===== src/rtl/sync_filter_bank.sv =====
// sync_filter_bank: a bank of independent single-bit synchronizers, each with
// an optional glitch filter and registered rise/fall/changed edge pulses.
//
// Each channel has STAGES-1 synchronizer flops followed by an output register.
// With filter_en=0 the output register copies the last synchronizer flop on
// every edge. With filter_en=1 it copies it only after the synchronized value
// has differed from the output for FILTER_CYCLES consecutive edges.
//
// Build option: define SYNC_FILTER_BANK_EDGE_DETECT_EN to generate the
// rise/fall/changed pulses. Without it those ports are tied to 0 and no
// edge-detect flops exist.
module sync_filter_bank #(
    parameter int               WIDTH         = 8,
    parameter int               STAGES        = 3,
    parameter int               FILTER_CYCLES = 4,
    parameter logic [WIDTH-1:0] RESET_VALUE   = {WIDTH{1'b0}}
) (
    input  logic             clk,
    input  logic             reset_n,
    input  logic [WIDTH-1:0] input_async,
    input  logic             filter_en,
    output logic [WIDTH-1:0] output_sync,
    output logic [WIDTH-1:0] rise,
    output logic [WIDTH-1:0] fall,
    output logic             changed
);

    // Counter must hold 0..FILTER_CYCLES-1; at least one bit even for 1.
    localparam int               CNT_W    = (FILTER_CYCLES > 1) ? $clog2(FILTER_CYCLES) : 1;
    localparam logic [CNT_W-1:0] CNT_LAST = CNT_W'(FILTER_CYCLES - 1);
    localparam int               SYNC_N   = STAGES - 1;

    logic [SYNC_N-1:0][WIDTH-1:0] sync_q;
    logic [WIDTH-1:0]             sync_last;
    logic [WIDTH-1:0]             out_q;
    logic [WIDTH-1:0]             out_d;
    logic [WIDTH-1:0][CNT_W-1:0]  cnt_q;
    logic [WIDTH-1:0][CNT_W-1:0]  cnt_d;

    assign sync_last   = sync_q[SYNC_N-1];
    assign output_sync = out_q;

    // Synchronizer chain: stage 0 samples the asynchronous inputs.
    always_ff @(posedge clk or negedge reset_n) begin
        if (!reset_n) begin
            sync_q <= '0;
        end else begin
            sync_q[0] <= input_async;
            for (int k = 1; k < SYNC_N; k++) begin
                sync_q[k] <= sync_q[k-1];
            end
        end
    end

    // Per-channel filter: count consecutive mismatching edges, load the
    // output when the count reaches FILTER_CYCLES-1 with the mismatch still
    // present. Bypass loads every edge and keeps the counters cleared, so
    // enabling the filter always starts a fresh count.
    always_comb begin
        out_d = out_q;
        cnt_d = '0;
        for (int i = 0; i < WIDTH; i++) begin
            if (!filter_en) begin
                out_d[i] = sync_last[i];
            end else if (sync_last[i] != out_q[i]) begin
                if (cnt_q[i] == CNT_LAST) begin
                    out_d[i] = sync_last[i];
                end else begin
                    cnt_d[i] = cnt_q[i] + 1'b1;
                end
            end
        end
    end

    // Output register and filter counters.
    always_ff @(posedge clk or negedge reset_n) begin
        if (!reset_n) begin
            out_q <= RESET_VALUE;
            cnt_q <= '0;
        end else begin
            out_q <= out_d;
            cnt_q <= cnt_d;
        end
    end

`ifdef SYNC_FILTER_BANK_EDGE_DETECT_EN
    logic [WIDTH-1:0] rise_q;
    logic [WIDTH-1:0] fall_q;
    logic             changed_q;

    // Edge pulses are computed from the output's next value so they are
    // registered on the same edge the output changes.
    always_ff @(posedge clk or negedge reset_n) begin
        if (!reset_n) begin
            rise_q    <= '0;
            fall_q    <= '0;
            changed_q <= 1'b0;
        end else begin
            rise_q    <= out_d & ~out_q;
            fall_q    <= ~out_d & out_q;
            changed_q <= |(out_d ^ out_q);
        end
    end

    assign rise    = rise_q;
    assign fall    = fall_q;
    assign changed = changed_q;
`else
    assign rise    = '0;
    assign fall    = '0;
    assign changed = 1'b0;
`endif

endmodule


===== config.mk =====
export PLATFORM = asap7
export DESIGN_NAME = sync_filter_bank
export DESIGN_NICKNAME = d
export VERILOG_FILES = /design/src/rtl/sync_filter_bank.sv
export SDC_FILE = /design/constraint.sdc
export NUM_CORES = 1
export LEC_CHECK = 0
export BUFFER_PORTS_ARGS = -buffer_cell BUFx3_ASAP7_75t_R
export CORE_MARGIN = 1
export CORE_UTILIZATION = 45
export CORNER = TC
export DETAILED_ROUTE_END_ITERATION = 12
export PLACE_DENSITY = 0.68
export RECOVER_POWER = 50
export SLEW_MARGIN = 10
export SYNTH_ARGS = -nofsm -noshare
export SYNTH_HDL_FRONTEND = slang
export SYNTH_SLANG_ARGS = --single-unit

===== constraint.sdc =====
# times in ps, capacitances in fF
create_clock -name clk -period 395 [get_ports clk]
set_input_delay 0 -clock clk [delete_from_list [all_inputs] [get_ports clk]]
set_output_delay 0 -clock clk [all_outputs]
set_load 1 [all_outputs]

==> results of run 1 <==
==> synthesized netlist by cell type <==
| cell type | n | area (um^2) |
|---|---|---|
| TIELOx1 | 1 | 0.0437 |
| INVx1 | 16 | 0.700 |
| OA211x2 | 8 | 0.933 |
| AOI21x1 | 8 | 0.933 |
| AND3x1 | 16 | 1.40 |
| DFFASRHQNx1 | 40 | 15.2 |
| TIEHIx1 | 1 | 0.0437 |
| OAI21x1 | 8 | 0.933 |
| BUFx6f | 1 | 0.146 |
| BUFx2 | 18 | 1.31 |
| BUFx3 | 1 | 0.0875 |
| XOR2x2 | 16 | 2.57 |
==> power by group through the flow <==
stage / logic, mW / clock network [mW] / registers [mW]
after floorplan: 0.0307 / 0 / 0.110
after global placement: 0.0363 / 0 / 0.111
after detailed placement: 0.0369 / 0 / 0.111
after CTS: 0.0428 / 0.0646 / 0.108
after global routing: 0.0447 / 0.0673 / 0.109
final: 0.0423 / 0.0624 / 0.108
==> registers in the layout, indices dropped and copies added (netlist names) <==
name         flops
output_sync      8
sync_last        8
sync_q           8
cnt_q           16
==> area by class of cell <==
| type | instances | share of cell area [%] |
|---|---|---|
| well taps | 52 | 4.85 |
| repair buffers | 53 | 12.8 |
| tie cells | 57 | 7.97 |
| inverters | 16 | 2.24 |
| flip-flops and latches | 40 | 48.5 |
| multi-input cells | 56 | 21.6 |
| clock buffers | 7 | 2.05 |
==> layer usage <==
metal  track usage (%)  vias up  part of all wire (%)
M7                   0        -                     0
M6                   0        0                     0
M5                3.62        0                   8.6
M4                2.48       30                   7.2
M3                10.5       72                    51
M2                9.62      784                    33
M1                   -      543                     -
==> what timing repair did <==
| action | CTS | global route |
|---|---|---|
| hold endpoints to repair | 72 | 0 |
| endpoints found under the setup margin | 0 | 0 |
| hold buffers | 35 | 0 |
| resized for setup | 0 | 0 |
==> worst max path at each step <==
stage	start	endpoint	cells after the start	slack (ps)
after floorplan	cnt_q[12]	cnt_q[13]	2	244
after CTS	output_sync[0]	output_sync[0]	2	231
after global routing	output_sync[0]	output_sync[0]	2	224
after global placement	cnt_q[6]	cnt_q[7]	2	240
final	cnt_q[0]	cnt_q[1]	2	233
after detailed placement	cnt_q[14]	cnt_q[15]	2	235
==> per-stage QoR <==
| step | hold WS [ps] | instance area [um^2] |
|---|---|---|
| CTS | 0.761 | 31.4 |
| global route | 1.20 | 31.3 |
| finish | 3.09 | 31.3 |
| floorplan | -21.2 | 26.7 |
| detailed placement | 4.07 | 28.2 |
| global placement | 4.02 | 28.2 |
==> cell families (layout without fill, tap and decap cells) <==
| logic type | count (synthesis) | after routing | share of synthesized area, % |
|---|---|---|---|
| xor+xnor | 16 | 16 | 10.6 |
| other cells | 2 | 57 | 0.361 |
| compound gates | 24 | 24 | 11.5 |
| buf+inv | 36 | 76 | 9.25 |
| flops | 40 | 40 | 62.5 |
| simple gates | 16 | 16 | 5.77 |
==> worst min-delay path: stages <==
cell,delay (ps)
BUFx2,13
BUFx2,16
BUFx2,71
==> metrics.md, run 1 <==
| Metric | Value |
|---|---|
| Status | finished, final reports clean |
| Syn-to-layout area delta | 28.9% |
| Post-Syn Instances | 134 |
| M4 Wirelength | 25 um |
| CP max FO | 4 |
| Finished Core Util | 61.1% |
| Min Clock Period, post-route | 162 ps |
| Wl on M2 | 113 um |
| Power Dens Cells | 6810 mW/mm^2 |
| Footprint of the multi-input gates | 6.77 um^2 |
| Total track usage | 5.32% |
| Sequential-to-total area share from yosys stat | 62.5% |
| DRT Pass-1 Iters | 4 |
| N_diodes | 0 |
| Most common cell after layout, fill and taps aside | BUFx2 |
| Vias per inst | 5.09 |
| Max_cap viols | 0 |
| DP Worst Slack | 235 ps |
| CTS tree | built |
| Die Area | 87.3 um^2 |
| Num CTS Buffers | 5 |
| Final nets | 240 |
| Routed length on M3 | 177 um |
| Die H | 9.34 um |
| RR Endpoint | cnt_q[1] |
| Final Hold Fails | 0 |
| P_leak | 17.1 nW |
| Clock share of power | 29.3% |
| Worst path max stage delay | 79 ps |
| Non-Filler Instances | 281 |
| Reg area | 15.2 um^2 |
| CP Capture Type | register |
| Synthesized area | 24.3 um^2 |
| Syn_area_per_cell | 0.181 um^2 |
| Slowest-stage cell, CP | DFFASRHQNx1 |
| H-tree Lvls | 2 |
| Hold Path Class | in2async |
| Crit Path Class | reg2reg |
| Final Power | 0.213 mW |
| First-pass GRT wire length | 591 um |
| Slew headroom | 46.2% |
| Period Utilization, post-route | 41.1% |
| Reg2Reg Setup Slack | 233 ps |
| CP Cell Sequence | XOR2x2 -> AND3x1 |
| Row cnt | 26 |
| Placed cell count | 239 |
| Net Switching | 0.0636 mW |
| Hpwl dp | 233 um |
| Die X | 9.34 um |
| R2R Path Start | cnt_q[0] |
| Grt ovf | 0 |
| Yosys warnings | 1 |
| Routed vias | 1,429 |
| Longest Clk Path Bufs | 2 |
| Worst R2R Path Depth | 2 |
| Flop and latch count out of synthesis | 40 |
| Required time of the critical path | 431 ps |
| Wire per inst | 1.23 um |
| Fraction of layout cells with a size suffix above 1 | 36.7% |
| Maximum vdd ir drop | 0.00148 V |
| RSZ-0062 raised after global routing | false |
| IO Pins | 36 |
| Worst-Skew Late Latency | 53 ps |
| Final setup viols | 0 |
| Pins Over Slew Limit | 0 |
| Largest net degree at the start of global routing | 41 |
| Distinct cells, synth | 12 |
| Critical Path AT | 199 ps |
| CTS sink count | 40 |
| Bufs and invs on worst path | 0 |
| PortBufs | 18 |
| Clock transition at path regs | 35 ps |
| Internal power | 0.149 mW |
| CP delay by family, top | flip-flops |
| Final setup margin | 233 ps |
| Sequential share of power | 50.9% |
| Final wirelength | 347 um |
| Setup TNS | 0 ps |
| Max Clk Rate | 6160 MHz |
| DRC violations left | 0 |
| Core Area | 51.2 um^2 |
| Clk_skew | 5.15 ps |
| Detailed Route Iter0 Violations | 30 |
| Worst Tran Pin Value | 172 ps |
| Most frequent cells in the layout | BUFx2, DFFASRHQNx1, TIEHIx1, TIELOx1 |
| Crit path launch type | register |
| CTS Root Cell | BUFx2 |
| Placer Congestion | 0.486 |
| Starting Density | 47.4% |
| Sw Share | 29.8% |
| Logic pwr share | 19.9% |
| Vias in the first global route | 1,393 |
| Setup bufs post-CTS | 0 |
| Antenna Nets Post-Route | 0 |
| Filler cell count | 281 |
No activity file was read; power rests on OpenSTA's default activity.
==> run 2, diff against run 1 <==
--- a/config.mk
+++ b/config.mk
@@ -5,6 +5,7 @@
 export SDC_FILE = /design/constraint.sdc
 export NUM_CORES = 1
 export LEC_CHECK = 0
+export ABC_AREA = 1
 export BUFFER_PORTS_ARGS = -buffer_cell BUFx3_ASAP7_75t_R
 export CORE_MARGIN = 1
 export CORE_UTILIZATION = 45
==> constraint.sdc (replaced) <==
# times in ps, capacitances in fF
create_clock -name clk -period 160 [get_ports clk]
set_input_delay 0 -clock clk [delete_from_list [all_inputs] [get_ports clk]]
set_output_delay 0 -clock clk [all_outputs]
set_load 1 [all_outputs]
==> run 2 against run 1 <==
Net effect: the flow now finishes with violations (negative setup slack); via count up 14%; cell area is 16% higher; worst setup slack lost 250 ps; sequential power increased by 140%; clock skew rose by 0.34 ps; die area increased by 6.6%; clock power increased to 2.6 times the previous value; worst hold slack improved by 0.38 ps; global-route usage is 0.52 points higher; largest cell class unchanged.
==> metrics.md, run 2 <==
| Metric | Value |
|---|---|
| Worst R2R Path Depth | 4 (was 2) |
| Slew headroom | 46.8% (was 46.2%) |
| Final setup viols | 10 (was 0) |
| Die Area | 93.0 um^2 (was 87.3 um^2) |
| Yosys warnings | 1 (unchanged) |
| PortBufs | 18 (unchanged) |
| RR Endpoint | cnt_q[9] (was cnt_q[1]) |
| Most common cell after layout, fill and taps aside | BUFx2 (unchanged) |
| Critical Path AT | 173 ps (was 199 ps) |
| Antenna Nets Post-Route | 0 (unchanged) |
| Distinct cells, synth | 13 (was 12) |
| IO Pins | 36 (unchanged) |
| Most frequent cells in the layout | BUFx2, DFFASRHQNx1, TIEHIx1, BUFx3, OAI21x1 (was BUFx2, DFFASRHQNx1, TIEHIx1, TIELOx1) |
| Worst Tran Pin Value | 170 ps (was 172 ps) |
| Period Utilization, post-route | 108% |
| Worst path max stage delay | 70 ps (was 79 ps) |
| Core Area | 57.6 um^2 (was 51.2 um^2) |
| Most flops, register | cnt_q (unchanged) |
| Clock transition at path regs | 40 ps (was 35 ps) |
| H-tree Lvls | 2 (unchanged) |
| Syn_area_per_cell | 0.166 um^2 (was 0.181 um^2) |
| Routed vias | 1,625 (was 1,429) |
| Finished Core Util | 62.8% (was 61.1%) |
| Vias per inst | 4.77 (was 5.09) |
| R2R Path Start | output_sync[4] (was cnt_q[0]) |
| Grt ovf | 0 (unchanged) |
| Pins Over Slew Limit | 0 (unchanged) |
| First-pass GRT wire length | 661 um (was 591 um) |
| Flop and latch count out of synthesis | 40 (unchanged) |
| Sequential-to-total area share from yosys stat | 57.6% (was 62.5%) |
| Final nets | 295 (was 240) |
| DP Worst Slack | 17.8 ps (was 235 ps) |
| Wire per inst | 1.15 um (was 1.23 um) |
| Longest Clk Path Bufs | 2 (unchanged) |
| Hpwl dp | 246 um (was 233 um) |
| Crit path launch type | register (unchanged) |
| CP dominant cell by count | BUFx3 |
| Crit Path Class | reg2out (was reg2reg) |
| Die X | 9.65 um (was 9.34 um) |
| Reg2Reg Setup Slack | -10 ps (was 233 ps) |
| Power Dens Cells | 15,800 mW/mm^2 (was 6810 mW/mm^2) |
| Total track usage | 5.83% (was 5.32%) |
| Detailed Route Iter0 Violations | 15 (was 30) |
| N_diodes | 0 (unchanged) |
| Bufs and invs on worst path | 3 (was 0) |
| CP max FO | 2 (was 4) |
| Final Instance Area | 36.1 um^2 (was 31.3 um^2) |
| Final wirelength | 393 um (was 347 um) |
| Failing checks | negative setup slack |
| Syn-to-layout area delta | 37.4% (was 28.9%) |
| CP Cell Sequence | BUFx3 -> INVx2 -> BUFx3 (was XOR2x2 -> AND3x1) |
| Largest net degree at the start of global routing | 41 (unchanged) |
| RSZ-0062 raised after global routing | true (was false) |
| Maximum vdd ir drop | 0.00371 V (was 0.00148 V) |
| Row cnt | 28 (was 26) |
| Die H | 9.65 um (was 9.34 um) |
| Max FFs per register | 16 (unchanged) |
| Post-Syn Instances | 158 (was 134) |
| Dpl cell area | 31.1 um^2 (was 28.2 um^2) |
| Synthesized area | 26.3 um^2 (was 24.3 um^2) |
| Worst-Skew Late Latency | 54 ps (was 53 ps) |
| Fraction of layout cells with a size suffix above 1 | 40.7% (was 36.7%) |
| Synth area leader | DFFASRHQNx1 (unchanged) |
| CP delay by family, top | flip-flops (unchanged) |
| Starting Density | 45.7% (was 47.4%) |
| Hold WS | 3.47 ps (was 3.09 ps) |
| Placer Congestion | 0.517 (was 0.486) |
| DRT Pass-1 Iters | 2 (was 4) |
| Vias in the first global route | 1,550 (was 1,393) |
| Required time of the critical path | 160 ps (was 431 ps) |
| Final Hold Fails | 0 (unchanged) |
| Clk_skew | 5.49 ps (was 5.15 ps) |
| CTS Root Cell | BUFx2 (unchanged) |
| Max_cap viols | 0 (unchanged) |
| Cell with the most instances after synthesis | DFFASRHQNx1 (unchanged) |
| Final setup margin | -12.6 ps (was 233 ps) |
| CTS tree | built (unchanged) |
| Min Clock Period, post-route | 173 ps |
| Filler cell count | 326 (was 281) |
| Slowest-stage cell, CP | DFFASRHQNx1 (unchanged) |
| DRC violations left | 0 (unchanged) |
| Post-synth top cells | DFFASRHQNx1, INVx1, OAI21x1 (was DFFASRHQNx1, BUFx2, AND3x1, INVx1, XOR2x2) |
| Max Clk Rate | 5790 MHz |
| Hold Path Class | in2async (unchanged) |
| Top cell type's share of synthesized area | 57.6% (was 62.5%) |
| Post-synth ARST share | 100% (unchanged) |
| Top cells by area, synth | DFFASRHQNx1, OAI21x1, NOR2x1 (was DFFASRHQNx1, XOR2x2, AND3x1) |
| CTS sink count | 40 (unchanged) |
| Status | finished, violations left (was finished, final reports clean) |
| CP Capture Type | output port (was register) |
| Synth Flop Type | DFFASRHQNx1 (unchanged) |
| P_leak | 21.1 nW (was 17.1 nW) |
| Num CTS Buffers | 5 (unchanged) |
[run 2: metrics by stage]
step           setup TNS, ps  instances  total power, mW
6_report               -87.2        341            0.572
2_1_floorplan              0        213            0.355
3_3_place_gp               0        278            0.380
4_1_cts                -85.1        338            0.574
3_5_place_dp               0        278            0.381
5_1_grt                 -164        341            0.594
[run 2: power by group]
group	switching, mW	leakage [nW]	internal, mW
clock	0.0998	0.827	0.0636
sequential	0.0203	6.70	0.241
combinational	0.0698	13.6	0.0781
[run 2: cell families after synthesis]
kind of cell,synth area share (%)
DFF,57.6
and+or+nand+nor,15.5
other,0.333
AOI/OAI and AO/OA,10.6
buffers and inverters,11.0
xor gates and xnor gates,4.88
[run 2: layout make-up]
class / instances / area, um^2 / area share [%]
clock inverters: 2 / 0.160 / 0.444
inverters: 25 / 1.24 / 3.43
flip-flops and latches: 40 / 15.2 / 42.0
well taps: 56 / 1.63 / 4.52
clock buffers: 6 / 0.569 / 1.57
repair buffers: 83 / 6.71 / 18.6
tie cells: 57 / 2.49 / 6.90
multi-input cells: 72 / 8.16 / 22.6
[run 2: worst register-to-register path, stage by stage (launching register included)]
cell and delay [ps]:
DFFASRHQNx1 67, BUFx3 21, BUFx3 16, XNOR2x2 38
NOR3x1 12
[run 2: timing repair]
action / CTS / global route
pin swaps: 0 / 1
endpoints found under the hold margin: 71 / 0
setup buffers: 15 / 3
hold buffers: 37 / 0
endpoints found under the setup margin: 8 / 8
gates resized for setup: 8 / 0
[run 2: worst max path at each step]
stage	start	endpoint	slack, ps	cells past startpoint
finish	output_sync[7]	output_sync[7]	-13	3
global route	output_sync[7]	output_sync[7]	-21	3
CTS	output_sync[7]	output_sync[7]	-13	3
detailed placement	cnt_q[8]	cnt_q[9]	18	2
global placement	cnt_q[4]	cnt_q[5]	20	2
floorplan	output_sync[7]	cnt_q[15]	18	2
[run 2: routing by layer]
layer,GRT usage (%),routed length (um),part of all wire [%],vias to the layer above
M1,-,-,-,654
M2,11.4,135,34,862
M3,11.7,197,50,81
M4,2.95,36,9.2,28
M5,2.70,25,6.4,0
M6,0,0,0,0
M7,0,0,0,-
==> run 3, diff against run 2 <==
--- a/config.mk
+++ b/config.mk
@@ -5,7 +5,6 @@
 export SDC_FILE = /design/constraint.sdc
 export NUM_CORES = 1
 export LEC_CHECK = 0
-export ABC_AREA = 1
 export BUFFER_PORTS_ARGS = -buffer_cell BUFx3_ASAP7_75t_R
 export CORE_MARGIN = 1
 export CORE_UTILIZATION = 45
@@ -13,6 +12,7 @@
 export DETAILED_ROUTE_END_ITERATION = 12
 export PLACE_DENSITY = 0.68
 export RECOVER_POWER = 50
+export SKIP_CTS_REPAIR_TIMING = 1
 export SLEW_MARGIN = 10
 export SYNTH_ARGS = -nofsm -noshare
 export SYNTH_HDL_FRONTEND = slang
==> run 3 against run 2 <==
Net effect: the flow still finishes with violations (negative setup slack); critical path depth decreased by 1; clock power shrank 6%; fmax up 7.8%; non-clock buffer count decreased by 18; register-to-register slack improved by 11 ps; sequential power up 2%; global-route usage decreased by 0.66 points; largest cell class unchanged.
==> metrics.md, run 3 (synthesis results as in run 1) <==
| Metric | Value |
|---|---|
| Status | finished, violations left (unchanged) |
| Failing checks | negative setup slack (unchanged) |
| IO Pins | 36 (unchanged) |
| Worst-Skew Late Latency | 52 ps (was 54 ps) |
| Max_cap viols | 0 (unchanged) |
| Hold WS | 3.51 ps (was 3.47 ps) |
| DP Worst Slack | 2.83 ps (was 17.8 ps) |
| PortBufs | 18 (unchanged) |
| Syn-to-layout area delta | 33.1% (was 37.4%) |
| Routed vias | 1,494 (was 1,625) |
| CP Cell Sequence | INVx1 -> BUFx3 (was BUFx3 -> INVx2 -> BUFx3) |
| Slew headroom | 45.6% (was 46.8%) |
| N_diodes | 0 (unchanged) |
| Non-Filler Instances | 293 (was 341) |
| Clock transition at path regs | 35 ps (was 40 ps) |
| Placer Congestion | 0.487 (was 0.517) |
| Detailed Route Iter0 Violations | 38 (was 15) |
| Vias per inst | 5.10 (was 4.77) |
| CTS sink count | 40 (unchanged) |
| DRC violations left | 0 (unchanged) |
| DRT Pass-1 Iters | 3 (was 2) |
| Crit path launch type | register (unchanged) |
| Hold Path Class | in2async (unchanged) |
| Pins Over Slew Limit | 0 (unchanged) |
| Vias in the first global route | 1,277 (was 1,550) |
| Longest Clk Path Bufs | 2 (unchanged) |
| Die H | 9.34 um (was 9.65 um) |
| Final Hold Fails | 0 (unchanged) |
| P_leak | 18.6 nW (was 21.1 nW) |
| Critical Path AT | 160 ps (was 173 ps) |
| Die X | 9.34 um (was 9.65 um) |
| Grt ovf | 0 (unchanged) |
| Final nets | 252 (was 295) |
| Required time of the critical path | 160 ps (about the same) |
| M4 Wirelength | 29 um (was 36 um) |
| CTS tree | built (unchanged) |
| Max Clk Rate | 6250 MHz (was 5790 MHz) |
| H-tree Lvls | 2 (unchanged) |
| Crit Path Class | reg2out (unchanged) |
| Placed cell count | 245 (was 278) |
| Hpwl dp | 260 um (was 246 um) |
| Filler cell count | 260 (was 326) |
| Total track usage | 5.18% (was 5.83%) |
| Fraction of layout cells with a size suffix above 1 | 39.8% (was 40.7%) |
| Footprint of the multi-input gates | 6.77 um^2 (was 8.16 um^2) |
| Min Clock Period, post-route | 160 ps (was 173 ps) |
| CP max FO | 3 (was 2) |
| Slowest-stage cell, CP | DFFASRHQNx1 (unchanged) |
| Wl on M2 | 120 um (was 135 um) |
| Worst path max stage delay | 74 ps (was 70 ps) |
| Max FFs per register | 16 (unchanged) |
| CP Capture Type | output port (unchanged) |
| Most common cell after layout, fill and taps aside | BUFx2 (unchanged) |
| Worst Tran Pin Value | 174 ps (was 170 ps) |
| Most frequent cells in the layout | BUFx2, DFFASRHQNx1, TIEHIx1, BUFx3, TIELOx1 (was BUFx2, DFFASRHQNx1, TIEHIx1, BUFx3, OAI21x1) |
| Power Dens Cells | 16,600 mW/mm^2 (was 15,800 mW/mm^2) |
| Routed length on M3 | 209 um (was 197 um) |
| Top Metal Used | M5 (unchanged) |
| Antenna Nets Post-Route | 0 (unchanged) |
| Bufs and invs on worst path | 2 (was 3) |
| CP delay by family, top | flip-flops (unchanged) |
| RSZ-0062 raised after global routing | true (unchanged) |
| Starting Density | 47.4% (was 45.7%) |
| Maximum vdd ir drop | 0.00434 V (was 0.00371 V) |
| Final setup margin | -0.115 ps (was -12.6 ps) |
| CTS Root Cell | BUFx2 (unchanged) |
| Largest net degree at the start of global routing | 41 (unchanged) |
| Clk_skew | 4.80 ps (was 5.49 ps) |
| Final setup viols | 1 (was 10) |
| Wire per inst | 1.31 um (was 1.15 um) |
| Reg area | 15.2 um^2 (unchanged) |
| Most flops, register | cnt_q (unchanged) |
| First-pass GRT wire length | 571 um (was 661 um) |
| Num CTS Buffers | 5 (unchanged) |
| Final wirelength | 384 um (was 393 um) |
| Row cnt | 26 (was 28) |
| Period Utilization, post-route | 100% (was 108%) |
| Core Area | 51.2 um^2 (was 57.6 um^2) |
| Die Area | 87.3 um^2 (was 93.0 um^2) |
-- run 3: changes by cell type in the layout (fill, tap and decap cells not counted), moves of 2 or more --
cell	previous run	this run
XNOR2x2	8	0
INVx2	8	0
BUFx3	35	19
XOR2x2	0	16
NOR2x1	16	0
AND2x2	8	0
AND3x1	0	16
AOI21x1	0	8
NOR3x1	8	0
INVx3	2	0
BUFx6f	2	0
OAI21x1	24	8
OA211x2	0	8
NAND2x1	8	0
-- run 3: power by group --
| group | internal (mW) | total, mW | leakage, nW | switching [mW] |
|---|---|---|---|---|
| Clock | 0.0642 | 0.153 | 0.716 | 0.0886 |
| Combinational | 0.0680 | 0.118 | 11.1 | 0.0501 |
| Sequential | 0.245 | 0.266 | 6.80 | 0.0210 |
-- run 3: area by class of cell --
cell class	instances	area share, %
Clock buffer	7	1.99
Inverter	16	2.17
Multi-Input combinational cell	56	20.9
Sequential cell	40	47.0
Tap cell	52	4.70
Tie cell	57	7.72
Timing Repair Buffer	65	15.5
-- run 3: final timing paths --
kind	start	endpoint	slack, ps	cells past startpoint
setup / recovery	output_sync[0]	output_sync[0]	-0.1	2
setup reg to reg	output_sync[0]	cnt_q[0]	2	2
hold / removal	reset_n	cnt_q[5]	4	3
hold reg to reg	sync_q[2]	sync_last[2]	40	1
min in group clk	filter_en	output_sync[1]	7	5
max in group asynchronous	reset_n	sync_last[4]	115	3
-- run 3: per-stage QoR --
stage | TNS [ps] | total power [mW] | utilization (%) | instance area [um^2]
3_5_place_dp | 0 | 0.373 | 56.2 | 28.7
4_1_cts | -3.58 | 0.521 | 57.4 | 29.4
5_1_grt | -58.4 | 0.556 | 63.1 | 32.3
6_report | -0.115 | 0.537 | 63.1 | 32.3
3_3_place_gp | 0 | 0.369 | 56.2 | 28.7
2_1_floorplan | 0 | 0.348 | - | 26.7
-- run 3: routing by layer --
metal / up-vias / GRT usage, %
M7: - / 0
M6: 0 / 0
M5: 0 / 3.18
M4: 28 / 2.58
M3: 76 / 10.4
M2: 823 / 9.38
M1: 567 / -
-- run 3: worst min-delay path: cells and delay by family --
kind | cells | cell delay [ps]
buf+inv | 3 | 101
